**src/rtl/audiodac_pkg.sv**
```systemverilog
// Shared constants and types for the audio DAC sigma-delta path.
// Oversampling codes, loop widths and sample-format constants.
package audiodac_pkg;

  localparam int          ACC_W_DEF = 20;
  localparam int          FB_MAG    = 32768;
  localparam logic [15:0] XOR_MASK  = 16'h8000;

  typedef enum logic [1:0] {
    OSR_32  = 2'd0,
    OSR_64  = 2'd1,
    OSR_128 = 2'd2,
    OSR_256 = 2'd3
  } osr_e;

  typedef enum logic {
    MODE_1ST = 1'b0,
    MODE_2ND = 1'b1
  } mode_e;

  // Last counter value of a period, i.e. OSR-1.
  function automatic logic [7:0] osr_last(input logic [1:0] code);
    logic [7:0] r;
    case (osr_e'(code))
      OSR_32:  r = 8'd31;
      OSR_64:  r = 8'd63;
      OSR_128: r = 8'd127;
      OSR_256: r = 8'd255;
      default: r = 8'd31;
    endcase
    return r;
  endfunction

endpackage

```
**src/rtl/audiodac_sat_integ.sv**
```systemverilog
// Saturating two's-complement accumulator with async reset, sync clear and enable.
// nxt_o exposes the clamped next value so the quantizer can act on it in the same cycle.
module audiodac_sat_integ
  import audiodac_pkg::*;
#(
  parameter int ACC_W = ACC_W_DEF
) (
  input  logic                    clk_i,
  input  logic                    rst_n_i,
  input  logic                    clr_i,
  input  logic                    en_i,
  input  logic signed [ACC_W:0]   add_i,
  output logic signed [ACC_W-1:0] acc_o,
  output logic signed [ACC_W-1:0] nxt_o
);

  localparam logic signed [ACC_W+1:0] SAT_HI = {3'b000, {(ACC_W-1){1'b1}}};
  localparam logic signed [ACC_W+1:0] SAT_LO = {3'b111, {(ACC_W-1){1'b0}}};

  logic signed [ACC_W+1:0] sum;

  // Two guard bits so the clamp sees the true sum before truncation.
  always_comb begin
    sum = {{2{acc_o[ACC_W-1]}}, acc_o} + {add_i[ACC_W], add_i};
    if (sum > SAT_HI)      nxt_o = SAT_HI[ACC_W-1:0];
    else if (sum < SAT_LO) nxt_o = SAT_LO[ACC_W-1:0];
    else                   nxt_o = sum[ACC_W-1:0];
  end

  always_ff @(posedge clk_i or negedge rst_n_i) begin
    if (!rst_n_i)   acc_o <= '0;
    else if (clr_i) acc_o <= '0;
    else if (en_i)  acc_o <= nxt_o;
  end

endmodule

```
**src/rtl/audiodac_dsmod.sv**
```systemverilog
// 1st/2nd-order sigma-delta modulator: pulls one offset-binary sample per
// oversampling period, scales it, and emits a differential 1-bit stream.
module audiodac_dsmod
  import audiodac_pkg::*;
#(
  parameter int ACC_W = ACC_W_DEF
) (
  input  logic        clk_i,
  input  logic        rst_n_i,
  input  logic [15:0] data_i,
  output logic        data_rd_o,
  input  logic        mod_en_i,
  input  logic        mode_i,
  input  logic [1:0]  osr_i,
  input  logic [3:0]  volume_i,
  output logic        ds_o,
  output logic        ds_n_o
);

  localparam logic signed [ACC_W:0] FB_P = (ACC_W+1)'(FB_MAG);
  localparam logic signed [ACC_W:0] FB_N = -FB_P;

  logic [7:0]              cnt;
  logic [7:0]              cnt_last;
  logic signed [15:0]      x;
  logic signed [15:0]      x_d;
  logic                    ds;
  logic signed [ACC_W:0]   fb;
  logic signed [ACC_W:0]   add1;
  logic signed [ACC_W:0]   add2;
  logic signed [ACC_W-1:0] a1;
  logic signed [ACC_W-1:0] a2;
  logic signed [ACC_W-1:0] a1_nxt;
  logic signed [ACC_W-1:0] a2_nxt;
  logic                    second;

  // >= rather than == so a shrinking OSR cannot strand cnt above the wrap point.
  assign cnt_last  = osr_last(osr_i);
  assign data_rd_o = mod_en_i && (cnt >= cnt_last);
  assign second    = (mode_e'(mode_i) == MODE_2ND);

  always_ff @(posedge clk_i or negedge rst_n_i) begin
    if (!rst_n_i)       cnt <= '0;
    else if (!mod_en_i) cnt <= '0;
    else if (data_rd_o) cnt <= '0;
    else                cnt <= cnt + 8'd1;
  end

  assign x_d = $signed(data_i ^ XOR_MASK) >>> volume_i;

  always_ff @(posedge clk_i or negedge rst_n_i) begin
    if (!rst_n_i)       x <= '0;
    else if (data_rd_o) x <= x_d;
  end

  assign fb   = ds ? FB_P : FB_N;
  assign add1 = {{(ACC_W-15){x[15]}}, x} - fb;
  assign add2 = {a1[ACC_W-1], a1} - fb;

  audiodac_sat_integ #(.ACC_W(ACC_W)) u_a1 (
    .clk_i   (clk_i),
    .rst_n_i (rst_n_i),
    .clr_i   (!mod_en_i),
    .en_i    (mod_en_i),
    .add_i   (add1),
    .acc_o   (a1),
    .nxt_o   (a1_nxt)
  );

  // a2 is held at zero whenever the loop runs first-order.
  audiodac_sat_integ #(.ACC_W(ACC_W)) u_a2 (
    .clk_i   (clk_i),
    .rst_n_i (rst_n_i),
    .clr_i   (!mod_en_i || !second),
    .en_i    (mod_en_i),
    .add_i   (add2),
    .acc_o   (a2),
    .nxt_o   (a2_nxt)
  );

  // Idle toggling keeps the output stage at mid-scale while disabled.
  always_ff @(posedge clk_i or negedge rst_n_i) begin
    if (!rst_n_i)       ds <= 1'b0;
    else if (!mod_en_i) ds <= ~ds;
    else if (second)    ds <= ~a2_nxt[ACC_W-1];
    else                ds <= ~a1_nxt[ACC_W-1];
  end

  assign ds_o   = ds;
  assign ds_n_o = ~ds;

endmodule
```
**config.mk**
```make
export PLATFORM = asap7
export DESIGN_NAME = audiodac_dsmod
export DESIGN_NICKNAME = d
export VERILOG_FILES = /design/src/rtl/audiodac_pkg.sv /design/src/rtl/audiodac_sat_integ.sv /design/src/rtl/audiodac_dsmod.sv
export SDC_FILE = /design/constraint.sdc
export NUM_CORES = 1
export LEC_CHECK = 0
export ABC_AREA = 1
export BUFFER_PORTS_ARGS = -buffer_cell BUFx4_ASAP7_75t_R
export CAP_MARGIN = 20
export CORE_MARGIN = 1
export CORE_UTILIZATION = 43
export CORNER = TC
export DETAILED_ROUTE_END_ITERATION = 7
export GPL_TIMING_DRIVEN = 0
export HOLD_SLACK_MARGIN = 15.0
export MAX_ROUTING_LAYER = M5
export PLACE_DENSITY = 0.66
export SLEW_MARGIN = 20
export SYNTH_ARGS = -nofsm -noshare
export SYNTH_HDL_FRONTEND = slang
export SYNTH_SLANG_ARGS = --single-unit
```
**constraint.sdc**
```tcl
# times in ps, capacitances in fF
create_clock -name clk_i -period 761 [get_ports clk_i]
set_input_delay 152.2 -clock clk_i [delete_from_list [all_inputs] [get_ports clk_i]]
set_output_delay 152.2 -clock clk_i [all_outputs]
set_load 5 [all_outputs]
```
# Yosys cells after proc, flatten, opt, wreduce, memory -nomap -nowiden
# Index checks and enable logic that the tools add are counted.
# word_totals
ff_bits	65
in_bits	26
out_inout_bits	3
word_cells	42
# op_classes
n_addsub	5
order_cmp	5
n_eq_ne	3
n_shift	1
muxes	13
n_bitwise	4
n_reduce_logical	6
# op_table
operator	n
$mux W20	7
$add A20 B21 Y22	2
$gt A22 B20 Y1 const B	2
$lt A22 B20 Y1 const B	2
$sub A21 B21 Y21	2
$pmux W8 S4	1
$mux W21	1
$mux W8	2
$sshr A16 B4 Y16	1
$add A8 B1 Y8 const B	1
$ge A8 B8 Y1	1
$eq A2 B2 Y1 const B	2
$not A1 Y1	4
$eq A2 B1 Y1 const B	1
$logic_not A1 Y1	2
$logic_not A2 Y1	1
$mux W1	2
$reduce_bool A2 Y1	1
$logic_and A1 B1 Y1	1
$logic_or A1 B1 Y1	1

# Depth between registers and ports, before layout
# Gate-level depths: netlist (run 1).
# depth
word_depth	9
depth_mapped	18
depth_no_buf	16

# Hierarchy
# A second synthesis (run 1) with hierarchy kept.
# unflattened
cells_unflattened	935
hier_area_um2	108.708
# by_module_without_submodules
mod	instances	cells_per_inst	area_per_inst_um2	seq_area_each_um2
audiodac_sat_integ	2	309	35.429	7.582
audiodac_dsmod	1	317	37.850	9.477

# Least setup slack after synthesis (run 1)
# OpenSTA, ideal clock, no wires.
# synth_path
path_kind	register to register
from	register ds, in the netlist ds_o
to	register u_a2.acc_o[10]
setup_time_ps	28.4
t_arrival_ps	557.8
required_time_ps	732.6
slack_ps	174.7
stages_incl_launch_ff	17
path_buffers	3
period_less_slack_ps	586.3
path_cell_list	DFFASRHQNx1 -> BUFx6f -> INVx2 -> FAx1 -> INVx1 -> AO21x1 -> FAx1 -> XOR2x2 -> INVx1 -> NOR2x1 -> AO221x1 -> FAx1 -> AOI21x1 -> BUFx6f -> BUFx12f -> OAI21x1 -> AOI21x1
# synth_via
elab_chain_cells	8
elab_cells_between_ends	9
cone_classes	2 x add/sub; 2 x order compare; 5 x mux
# synth_rtl
element	line_no	rtl
from (decl)	audiodac_dsmod.sv:27	logic ds;
from (signal assigned)	audiodac_dsmod.sv:84	else if (!mod_en_i) ds <= ~ds;
from (signal assigned)	audiodac_dsmod.sv:85	else if (second) ds <= ~a2_nxt[ACC_W-1];
from (signal assigned)	audiodac_dsmod.sv:86	else ds <= ~a1_nxt[ACC_W-1];
$mux W21 (*)	audiodac_dsmod.sv:56	assign fb = ds ? FB_P : FB_N;
$sub A21 B21 Y21 (*)	audiodac_dsmod.sv:58	assign add2 = {a1[ACC_W-1], a1} - fb;
$add A20 B21 Y22 (*)	audiodac_sat_integ.sv:24	sum = {{2{acc_o[ACC_W-1]}}, acc_o} + {add_i[ACC_W], add_i};
$lt A22 B20 Y1	audiodac_sat_integ.sv:26	else if (sum < SAT_LO) nxt_o = SAT_LO[ACC_W-1:0];
$mux W20	audiodac_sat_integ.sv:26	
$mux W20 (*)	audiodac_sat_integ.sv:25	if (sum > SAT_HI) nxt_o = SAT_HI[ACC_W-1:0];
$mux W20 (*)	audiodac_sat_integ.sv:33	else if (en_i) acc_o <= nxt_o;
$mux W20 (*)	audiodac_sat_integ.sv:32	else if (clr_i) acc_o <= '0;
to (signal assigned)	audiodac_sat_integ.sv:33	
to (decl)	audiodac_sat_integ.sv:13	output logic signed [ACC_W-1:0] acc_o,
# Mark *: on every way between the ends. The rest lies on a longest branch, timed or not. The select of a mux whose other input is x is not followed.
# A chain may end at the register's enable or synchronous reset.

# Final worst setup path (run 1)
# layout_path
from	register cnt[0]
to	output port data_rd_o
# layout_via
elab_chain_cells	2
# layout_rtl
element	line_no	rtl
from (decl)	audiodac_dsmod.sv:23	logic [7:0] cnt;
from (signal assigned)	audiodac_dsmod.sv:46	else cnt <= cnt + 8'd1;
$ge A8 B8 Y1	audiodac_dsmod.sv:39	assign data_rd_o = mod_en_i && (cnt >= cnt_last);
$logic_and A1 B1 Y1	audiodac_dsmod.sv:39	
to (decl)	audiodac_dsmod.sv:11	output logic data_rd_o,
# No other way between the ends.

==> results.tsv, run 1 <==
stage	metric	value	unit
outcome	outcome	finished, final reports clean	
detailed_routing	finalWirelength	1510	um
clocking	cts_tree	built	
pwr	power.share.combinational	77.7	%
cells_and_area	layout-drive-gt1-share	27.9	%
detailed_routing	first_pass_iters	4	
timing	slew_viol_final	0	
timing	final-hold-violation-count	0	
clocking	clock_latency	63	ps
timing	rsz0062_at_grt	false	
detailed_routing	drc	0	
timing	relSlewSlack	41.6	%
floorplanning	core_area	201	um2
cells_and_area	layout_commonest_cell	AO21x1	
cells_and_area	design_area	99.0	um2
worst_setup_path	setup.worst_path.class	flop to output pin	
clocking	cts_hold_buf	0	
clocking	cts.sinks	65	
clocking	cts.reportedPaths.clkPinSlew	21	ps
pwr	p_per_area	10800	mW/mm2
logic_synthesis	yosysWarnings	1	
logic_synthesis	avgSynthCellArea	0.124	um2
logic_synthesis	synth-seq-cells	65	
placed_design	hpwl	1270	um
logic_synthesis	ys_seq_area_share	27.9	%
clocking	ctsHtreeMaxLevel	3	
pwr	intPower	0.538	mW
clocking	numCtsBuffers	9	
pwr	ir_drop	6900	uV
cells_and_area	area_delta_synth_final	11.9	%
clocking	postCtsResizedCells	0	
clocking	postCtsSetupBuffers	0	
pwr	switching_share	49.8	%
worst_hold_path	hold_path_class	flop to flop	
worst_setup_path	r2r_slack	175	ps
cells_and_area	num-nets-final	849	
worst_setup_path	crit_fanout	10	
grt	grt_pass1_wl	2560	um
worst_setup_path	cp-end-kind	output pin	
timing	fmax	1.67	GHz
logic_synthesis	netlist_instances	715	
worst_setup_path	start_kind	flop	
pwr	cellLeakagePower	69.1	nW
detailed_routing	top_layer_used	M5	
logic_synthesis	synthArstFlopShare	100	%
logic_synthesis	syn_area	88.5	um2
detailed_routing	drt_iter0_markers	138	
worst_setup_path	cp.required	609	ps
detailed_routing	dr_wl_m4	54	um
detailed_routing	avgRoutedWirePerCell	1.63	um
logic_synthesis	synth.distinct_cells	41	
floorplanning	pin_count	29	
floorplanning	rows	52	
pwr	switching_power	0.534	mW
timing	skew	5.10	ps
flow_run	drv_cap	0	
cells_and_area	final_cell_mix	AO21x1 (95), INVx1 (88), NOR2x1 (78), DFFASRHQNx1 (65), TIEHIx1 (65)	
grt	grt_max_degree	66	
timing	setup_viol	0	
clocking	cts-root-buf	BUFx4	
timing	setup_tns	0	ps
floorplanning	die_h	16.3	um
worst_setup_path	r2r_cells	15	
timing	fin_crit_sh	78.6	%
worst_setup_path	cp.arrival	446	ps
pwr	power_frac_seq	14.5	%
detailed_routing	ant_nets	0	
logic_synthesis	ys.flop_type	DFFASRHQNx1	
detailed_routing	dr_wl_m3	756	um
placed_design	gp_congestion	0.595	
grt	grtUsageTotal	9.55	%
pwr	clkPwrFrac	7.8	%
cells_and_area	diodes	0	
placed_design	dpl_cell_area	96.9	um2
grt	overflow	0	
timing	post-route-min-period	598	ps
placed_design	place.port_buffers	26	
timing	tightestPinTransition	187	ps
detailed_routing	avgViaCountPerCell	6.39	
clocking	cts_buffer_depth	2	
grt	grt_pass1_vias	5598	
floorplanning	die_w	16.3	um
floorplanning	start_util	44.0	%
detailed_routing	wl_m2	665	um
worst_hold_path	hold-path-cell-count	1	
floorplanning	die_area	267	um2
detailed_routing	via_count	5911	
-- power groups by stage --
| stage | logic [mW] | registers (mW) | clock network, mW |
|---|---|---|---|
| finish | 0.834 | 0.155 | 0.0838 |
| detailed placement | 0.835 | 0.158 | 0 |
| global placement | 0.832 | 0.157 | 0 |
| global route | 0.875 | 0.158 | 0.0888 |
| CTS | 0.837 | 0.155 | 0.0855 |
| floorplan | 0.764 | 0.154 | 0 |
-- cells by family after synthesis --
kind of cell	after synthesis	share of synthesized area (%)
AOI/OAI and AO/OA	253	30.3
xor gates and xnor gates	56	10.2
adders and majority gates	8	1.76
buffers and inverters	121	7.88
DFF	65	27.9
other	1	0.0494
and+or+nand+nor	211	22.0
-- critical path, stage by stage, from the launching register on --
cell	delay (ps)
DFFASRHQNx1	75
OR4x1	57
OR3x1	43
NOR2x1	24
INVx2	11
OA21x2	25
OAI22x1	26
NAND2x2	28
INVx4	22
BUFx3	31
BUFx4	35
-- cell type report --
class / instances / area (um2)
well taps: 104 / 3.03
multi-input cells: 528 / 56.8
tie cells: 65 / 2.84
plain buffers: 26 / 2.68
inverters: 95 / 4.29
clock buffers: 16 / 2.03
fillers: 1120 / 102
repair buffers: 26 / 2.65
flip-flops and latches: 65 / 24.6
-- state kept, by name, indices dropped and copies added (netlist names) --
signal / count
cnt: 8
x: 16
u_a2.acc_o: 20
ds_o: 1
u_a1.acc_o: 20
-- synth_stat cells, types with 5 or more instances --
cell type | instances | area (um2)
AND3x1 | 5 | 0.437
INVx2 | 6 | 0.350
AOI21x1 | 58 | 6.77
XNOR2x2 | 19 | 3.05
INVx1 | 88 | 3.85
AO21x1 | 95 | 8.31
OR2x2 | 8 | 0.700
BUFx2 | 14 | 1.02
DFFASRHQNx1 | 65 | 24.6
NOR2x1 | 78 | 6.82
XOR2x2 | 36 | 5.77
AO32x1 | 8 | 0.933
AND2x2 | 51 | 4.46
FAx1 | 7 | 1.43
BUFx3 | 5 | 0.437
OA21x2 | 30 | 3.06
OAI21x1 | 50 | 5.83
NAND2x1 | 49 | 4.29
NAND3x1 | 7 | 1.12
-- through the flow --
step | hold WS [ps] | power, mW | cells | util, % | worst slack, ps
floorplan | 61.6 | 0.918 | 779 | - | 175
detailed placement | 64.5 | 0.993 | 909 | 48.3 | 173
finish | 63.7 | 1.07 | 925 | 49.3 | 163
global placement | 64.1 | 0.989 | 909 | 48.3 | 178
CTS | 64.0 | 1.08 | 925 | 49.3 | 157
global route | 66.1 | 1.12 | 925 | 49.3 | 141
-- path summary, 6_finish.rpt --
check	start	end
max in group asynchronous	rst_n_i	u_a1.acc_o[16]
min reg2reg	x[7]	x[7]
min in group asynchronous	rst_n_i	cnt[7]
min	x[7]	x[7]
max reg2reg	ds_o	u_a2.acc_o[10]
max	cnt[0]	data_rd_o
-- per-layer routing --
layer  track usage, %  vias up
M7                  -        -
M2               17.4     3266
M1                  -     2459
M3               15.2      163
M4              0.889       23
M5               2.11        0
M6                  -        0
Power figures use the tool's default switching activity.
==> inputs of run 2 (changes only) <==
--- a/config.mk
+++ b/config.mk
@@ -5,7 +5,7 @@
 export SDC_FILE = /design/constraint.sdc
 export NUM_CORES = 1
 export LEC_CHECK = 0
-export ABC_AREA = 1
+export ABC_AREA = 0
 export BUFFER_PORTS_ARGS = -buffer_cell BUFx4_ASAP7_75t_R
 export CAP_MARGIN = 20
 export CORE_MARGIN = 1
==> constraint.sdc (replaced) <==
# times in ps, capacitances in fF
create_clock -name clk_i -period 590 [get_ports clk_i]
set_input_delay 118 -clock clk_i [delete_from_list [all_inputs] [get_ports clk_i]]
set_output_delay 118 -clock clk_i [all_outputs]
set_load 5 [all_outputs]
==> results.tsv, run 2 <==
stage	metric	value	unit
outcome	outcome	finished, final reports clean	
detailed_routing	avgViaCountPerCell	6.89	
clocking	cts_tree	built	
worst_hold_path	hold_path_class	flop to flop	
worst_setup_path	path_buf_inv	4	
worst_setup_path	slowest_delay	73	ps
timing	setup_viol	0	
grt	grt_pass1_wl	2560	um
logic_synthesis	netlist_instances	621	
worst_setup_path	crit_top_cell	OR2x2	
timing	skew	4.49	ps
pwr	p_per_area	12300	mW/mm2
timing	rsz0062_at_grt	false	
cells_and_area	num-nets-final	784	
detailed_routing	wl_m2	630	um
timing	slew_viol_final	0	
worst_setup_path	path_delay_family	buffers and inverters	
detailed_routing	avgRoutedWirePerCell	1.83	um
clocking	cts_hold_buf	0	
logic_synthesis	syn_area	83.9	um2
timing	post-route-min-period	571	ps
cells_and_area	reg.largest.list	u_a1.acc_o: 20 flops, u_a2.acc_o: 20 flops, x: 16 flops	
floorplanning	rows	51	
pwr	cellLeakagePower	72.7	nW
timing	tightestPinTransition	165	ps
clocking	clock_latency	64	ps
floorplanning	die_area	255	um2
placed_design	place.port_buffers	27	
logic_synthesis	synthArstFlopShare	100	%
worst_setup_path	setup.worst_path.class	flop to output pin	
worst_setup_path	path_cells	OR4x1 -> OR2x2 -> BUFx2 -> OA21x2 -> OA22x2 -> OA222x2 -> OR2x2 -> INVx1 -> BUFx3 -> BUFx4	
clocking	ctsHtreeMaxLevel	3	
timing	hold-worst-slack	64.0	ps
worst_setup_path	crit_fanout	10	
detailed_routing	ant_nets	0	
timing	fmax	1.75	GHz
logic_synthesis	ys_top_cells_by_area	DFFASRHQNx1 (29%), XNOR2x2 (7.5%), XOR2x2 (6.1%)	
logic_synthesis	synth.distinct_cells	41	
detailed_routing	via_count	5908	
grt	overflow	0	
clocking	cts_buffer_depth	2	
floorplanning	core_area	192	um2
floorplanning	die_h	16.0	um
logic_synthesis	ys_seq_area_share	29.4	%
cells_and_area	area_delta_synth_final	15.7	%
floorplanning	pin_count	29	
logic_synthesis	yosysWarnings	1	
cells_and_area	design_area	97.0	um2
cells_and_area	layout-drive-gt1-share	47.9	%
worst_setup_path	cp.required	472	ps
timing	setup_tns	0	ps
placed_design	dp_cells	814	
logic_synthesis	yosysMostFrequentCell	DFFASRHQNx1	
grt	grt_pass1_vias	5506	
placed_design	dpl_cell_area	92.5	um2
cells_and_area	final_cell_count_no_fill	858	
logic_synthesis	synth_top_area_share	29.4	%
clocking	cts-root-buf	BUFx4	
worst_setup_path	critical_path.slowest_cell	DFFASRHQNx1	
worst_setup_path	cp.arrival	453	ps
flow_run	drv_cap	0	
clocking	cts.reportedPaths.clkPinSlew	24	ps
timing	final-hold-violation-count	0	
clocking	numCtsBuffers	9	
detailed_routing	first_pass_iters	3	
logic_synthesis	avgSynthCellArea	0.135	um2
timing	relSlewSlack	48.3	%
clocking	cts.sinks	65	
placed_design	hpwl	1200	um
detailed_routing	dr_wl_m4	85	um
worst_setup_path	start_kind	flop	
logic_synthesis	yosys.area.top_type	DFFASRHQNx1	
logic_synthesis	ys.flop_type	DFFASRHQNx1	
cells_and_area	nFillCells	1005	
cells_and_area	final_cell_mix	DFFASRHQNx1 (65), TIEHIx1 (65), AO21x1 (58), NAND2x1 (47)	
detailed_routing	dr_wl_m3	816	um
grt	grt_max_degree	66	
grt	grtUsageTotal	9.74	%
logic_synthesis	synth-seq-cells	65	
detailed_routing	finalWirelength	1570	um
worst_setup_path	cp-end-kind	output pin	
floorplanning	start_util	43.7	%
cells_and_area	diodes	0	
logic_synthesis	synth_commonest_cells	DFFASRHQNx1 (65), AO21x1 (58), NAND2x1 (47)	
floorplanning	die_w	16.0	um
timing	fin_crit_sh	96.8	%
placed_design	gp_congestion	0.614	
detailed_routing	drt_iter0_markers	127	
pwr	ir_drop	3640	uV
detailed_routing	drc	0	
==> run 2: cell types whose count changed after synthesis, moves of 11 or more <==
cell,previous run,this run
AOI21x1,58,12
INVx1,88,42
OAI21x1,50,19
XNOR2x2,19,39
OA211x2,2,21
OA21x2,30,42
AND2x2,51,35
OR2x2,8,28
NOR2x1,78,12
MAJx2,1,30
AO21x1,95,58
OR3x1,4,27
AO21x2,0,11
BUFx2,14,26
==> run 2: worst register-to-register path, stage delays in order, from the launching register on <==
cell	delay (ps)
DFFASRHQNx1	66
OR2x2	28
FAx1	16
INVx1	17
MAJx2	29
AO211x2	31
AOI211x1	25
OR4x1	46
NAND3x1	19
AO21x1	22
AOI22x1	16
FAx1	59
BUFx3	32
OR3x1	29
INVx1	8
OA211x2	25
OR3x1	18
BUFx6f	21
BUFx12f	20
AO21x2	22
==> run 2: cell families (layout without fill, tap and decap cells) <==
kind of cell    count (synthesis)  in the layout  share of synthesized area, %
compound gates                191            191                          25.5
xor+xnor                       72             72                          13.8
fa+ha+maj                      37             37                          6.40
buf+inv                        80            151                          6.10
flops                          65             65                          29.4
other cells                     1             65                        0.0522
simple gates                  175            175                          18.8
==> run 2: routing by layer <==
metal  GRT usage, %  vias to the layer above  share of wire [%]
M7                -                        -                  0
M6                -                        0                  0
M5             1.74                        0                2.2
M4             1.74                       32                5.4
M3             15.9                      212                 52
M2             16.9                     3357                 40
M1                -                     2307                  -
==> run 2: final cells by class <==
| type | instances | area, um2 | share of cell area, % |
|---|---|---|---|
| clock buffers | 12 | 1.50 | 1.55 |
| clock inverters | 4 | 0.394 | 0.406 |
| plain buffers | 37 | 3.34 | 3.44 |
| well taps | 102 | 2.97 | 3.06 |
| flip-flops and latches | 65 | 24.6 | 25.4 |
| repair buffers | 55 | 5.32 | 5.48 |
| multi-input cells | 475 | 54.0 | 55.7 |
| inverters | 43 | 1.98 | 2.04 |
| tie cells | 65 | 2.84 | 2.93 |
==> run 2: per-stage QoR <==
step                      utilization, %  power [mW]  worst slack [ps]
after global routing                50.6        1.24             0.555
after floorplan                        -       0.934             -86.6
final                               50.6        1.20              18.6
after global placement              48.2        1.00              -146
after detailed placement            48.2        1.01              -155
after CTS                           49.8        1.16              2.93
==> run 2: final timing paths <==
check	from	end	slack [ps]	depth (start not counted)
min in group asynchronous	rst_n_i	u_a2.acc_o[18]	82	1
max	cnt[2]	data_rd_o	19	10
max in group asynchronous	rst_n_i	x[5]	468	1
min reg2reg	x[1]	x[1]	64	1
max reg2reg	u_a1.acc_o[0]	u_a2.acc_o[9]	24	19
min	x[1]	x[1]	64	1
==> run 2: timing repair <==
item,4_1_cts,5_1_grt
gates resized for setup,0,2
pin swaps,5,8
endpoints found under the setup margin,30,20
setup buffers,12,16
==> run 2: where the power goes <==
part	switching [mW]	total [mW]	internal, mW
Combinational	0.394	0.899	0.505
Sequential	0.0318	0.194	0.163
Clock	0.0525	0.104	0.0511
==> inputs of run 3 (changes only) <==
--- a/config.mk
+++ b/config.mk
@@ -15,7 +15,7 @@
 export GPL_TIMING_DRIVEN = 0
 export HOLD_SLACK_MARGIN = 15.0
 export MAX_ROUTING_LAYER = M5
-export PLACE_DENSITY = 0.66
+export PLACE_DENSITY_LB_ADDON = 0.3
 export SLEW_MARGIN = 20
 export SYNTH_ARGS = -nofsm -noshare
 export SYNTH_HDL_FRONTEND = slang
==> results.tsv, run 3 (same netlist as run 2, synthesis figures left out) <==
stage	metric	value	unit
outcome	outcome	finished, final reports clean	
clocking	postCtsResizedCells	0	
timing	post-route-min-period	577	ps
timing	slew_viol_final	0	
clocking	clock_latency	64	ps
floorplanning	rows	51	
grt	grt_pass1_wl	2590	um
worst_setup_path	setup.worst_path.class	flop to flop	
worst_setup_path	path_delay_family	simple AND/OR/NAND/NOR gates	
pwr	p_per_area	12200	mW/mm2
detailed_routing	ant_nets	0	
floorplanning	pin_count	29	
timing	skew	4.63	ps
worst_setup_path	cp.arrival	622	ps
cells_and_area	reg.largest.list	u_a1.acc_o: 20 flops, u_a2.acc_o: 20 flops, x: 16 flops	
floorplanning	die_w	16.0	um
worst_setup_path	path_buf_inv	5	
timing	setup_viol	0	
pwr	ir_drop	3350	uV
detailed_routing	first_pass_iters	4	
detailed_routing	avgRoutedWirePerCell	1.83	um
worst_setup_path	cp.depth	19	
placed_design	dp_cells	814	
worst_setup_path	path_cells	OR2x2 -> FAx1 -> INVx1 -> MAJx2 -> AO211x2 -> AOI211x1 -> OR4x1 -> NAND3x1 -> AO21x1 -> AOI22x1 -> FAx1 -> BUFx3 -> OR3x1 -> INVx1 -> OA211x2 -> OR3x1 -> BUFx6f -> BUFx6f -> AO21x1	
detailed_routing	finalWirelength	1570	um
pwr	cellLeakagePower	71.6	nW
cells_and_area	postLayoutCoreUtil	50.2	%
cells_and_area	area_delta_synth_final	15.0	%
worst_setup_path	r2r_slack	13	ps
clocking	ctsHtreeMaxLevel	3	
grt	overflow	0	
cells_and_area	nFillCells	990	
detailed_routing	drc	0	
placed_design	hpwl	1210	um
timing	final-hold-violation-count	0	
timing	rsz0062_at_grt	true	
timing	setup_ws	13.4	ps
worst_setup_path	cp.required	635	ps
timing	tightestPinTransition	232	ps
timing	fin_crit_sh	97.7	%
detailed_routing	via_count	5924	
floorplanning	die_area	255	um2
worst_setup_path	crit_fanout	6	
detailed_routing	dr_wl_m3	831	um
detailed_routing	drt_iter0_markers	126	
detailed_routing	avgViaCountPerCell	6.94	
placed_design	gp_congestion	0.616	
clocking	numCtsBuffers	9	
floorplanning	core_area	192	um2
worst_setup_path	r2r_start	u_a1.acc_o[0]	
timing	relSlewSlack	27.6	%
cells_and_area	final_cell_count_no_fill	854	
placed_design	place.port_buffers	27	
cells_and_area	layout-drive-gt1-share	47.6	%
detailed_routing	dr_wl_m4	92	um
cells_and_area	num-nets-final	780	
grt	grt_pass1_vias	5578	
clocking	cts.sinks	65	
worst_setup_path	setup.worst_path.start	u_a1.acc_o[0]	
grt	grt_max_degree	66	
worst_setup_path	slowest_delay	66	ps
cells_and_area	diodes	0	
clocking	cts_hold_buf	0	
worst_setup_path	r2r_end	u_a2.acc_o[6]	
timing	fmax	1.73	GHz
cells_and_area	final_cell_mix	DFFASRHQNx1 (65), TIEHIx1 (65), AO21x1 (58), NAND2x1 (47)	
worst_setup_path	start_kind	flop	
worst_setup_path	r2r_cells	19	
floorplanning	start_util	43.7	%
clocking	cts_buffer_depth	2	
worst_setup_path	cp-end-kind	flop	
clocking	cts_tree	built	
worst_setup_path	crit_path_end	u_a2.acc_o[6]	
grt	grtUsageTotal	9.86	%
floorplanning	die_h	16.0	um
clocking	cts.reportedPaths.clkPinSlew	23	ps
worst_setup_path	critical_path.slowest_cell	DFFASRHQNx1	
flow_run	drv_cap	0	
clocking	cts-root-buf	BUFx4	
placed_design	place_ws	-161	ps
detailed_routing	wl_m2	610	um
worst_hold_path	hold_path_class	flop to flop	
-- run 3: cell count changes in the layout (fill, tap and decap cells not counted), sizes merged --
cell  delta
INV      -1
BUF      -3
-- run 3: what timing repair did --
action	CTS	global route
pin swaps	5	7
setup endpoints to repair	30	20
setup buffers	14	11
cloned	0	0
-- run 3: worst register-to-register path, stage delays in order, from the launching register on --
cell and delay [ps]:
DFFASRHQNx1 66, OR2x2 28, FAx1 16, INVx1 21, MAJx2 31, AO211x2 31, AOI211x1 25, OR4x1 46
NAND3x1 21, AO21x1 22, AOI22x1 16, FAx1 60, BUFx3 32, OR3x1 29, INVx1 8, OA211x2 25
OR3x1 18, BUFx6f 21, BUFx6f 20, AO21x1 22
-- run 3: metal layers --
metal / global-route usage (%) / vias up / part of all wire [%]
M1: - / 2299 / -
M2: 17.0 / 3355 / 39
M3: 16.4 / 246 / 53
M4: 1.66 / 24 / 5.9
M5: 1.62 / 0 / 2.0
M6: - / 0 / 0
M7: - / - / 0
-- run 3: where the power goes --
part	switching, mW	internal (mW)
registers	0.0317	0.163
clock network	0.0494	0.0460
logic	0.392	0.495
-- run 3: worst min-delay path by stage --
stage / from / to / slack, ps / depth (start not counted)
after global placement: cnt[7] / cnt[7] / 64 / 1
after detailed placement: x[1] / x[1] / 65 / 1
after CTS: x[1] / x[1] / 64 / 1
after floorplan: x[1] / x[1] / 60 / 1
after global routing: x[1] / x[1] / 65 / 1
final: x[1] / x[1] / 64 / 1
-- run 3: cell type report --
class | instances | area, um2 | share of cell area [%]
repair buffers | 51 | 4.91 | 5.10
inverters | 43 | 1.98 | 2.06
flip-flops and latches | 65 | 24.6 | 25.6
well taps | 102 | 2.97 | 3.09
multi-input cells | 475 | 54.0 | 56.1
plain buffers | 37 | 3.27 | 3.39
clock buffers | 13 | 1.44 | 1.50
clock inverters | 3 | 0.277 | 0.287
tie cells | 65 | 2.84 | 2.95
-- run 3: metrics by stage --
stage	area [um2]	hold slack [ps]	setup TNS [ps]	power (mW)
after detailed placement	92.5	64.8	-2819	1.02
after global routing	96.4	65.2	-125	1.22
after floorplan	86.8	59.9	-1445	0.934
final	96.4	63.7	0	1.18
after global placement	92.5	64.1	-2513	1.00
after CTS	95.5	64.0	0	1.16
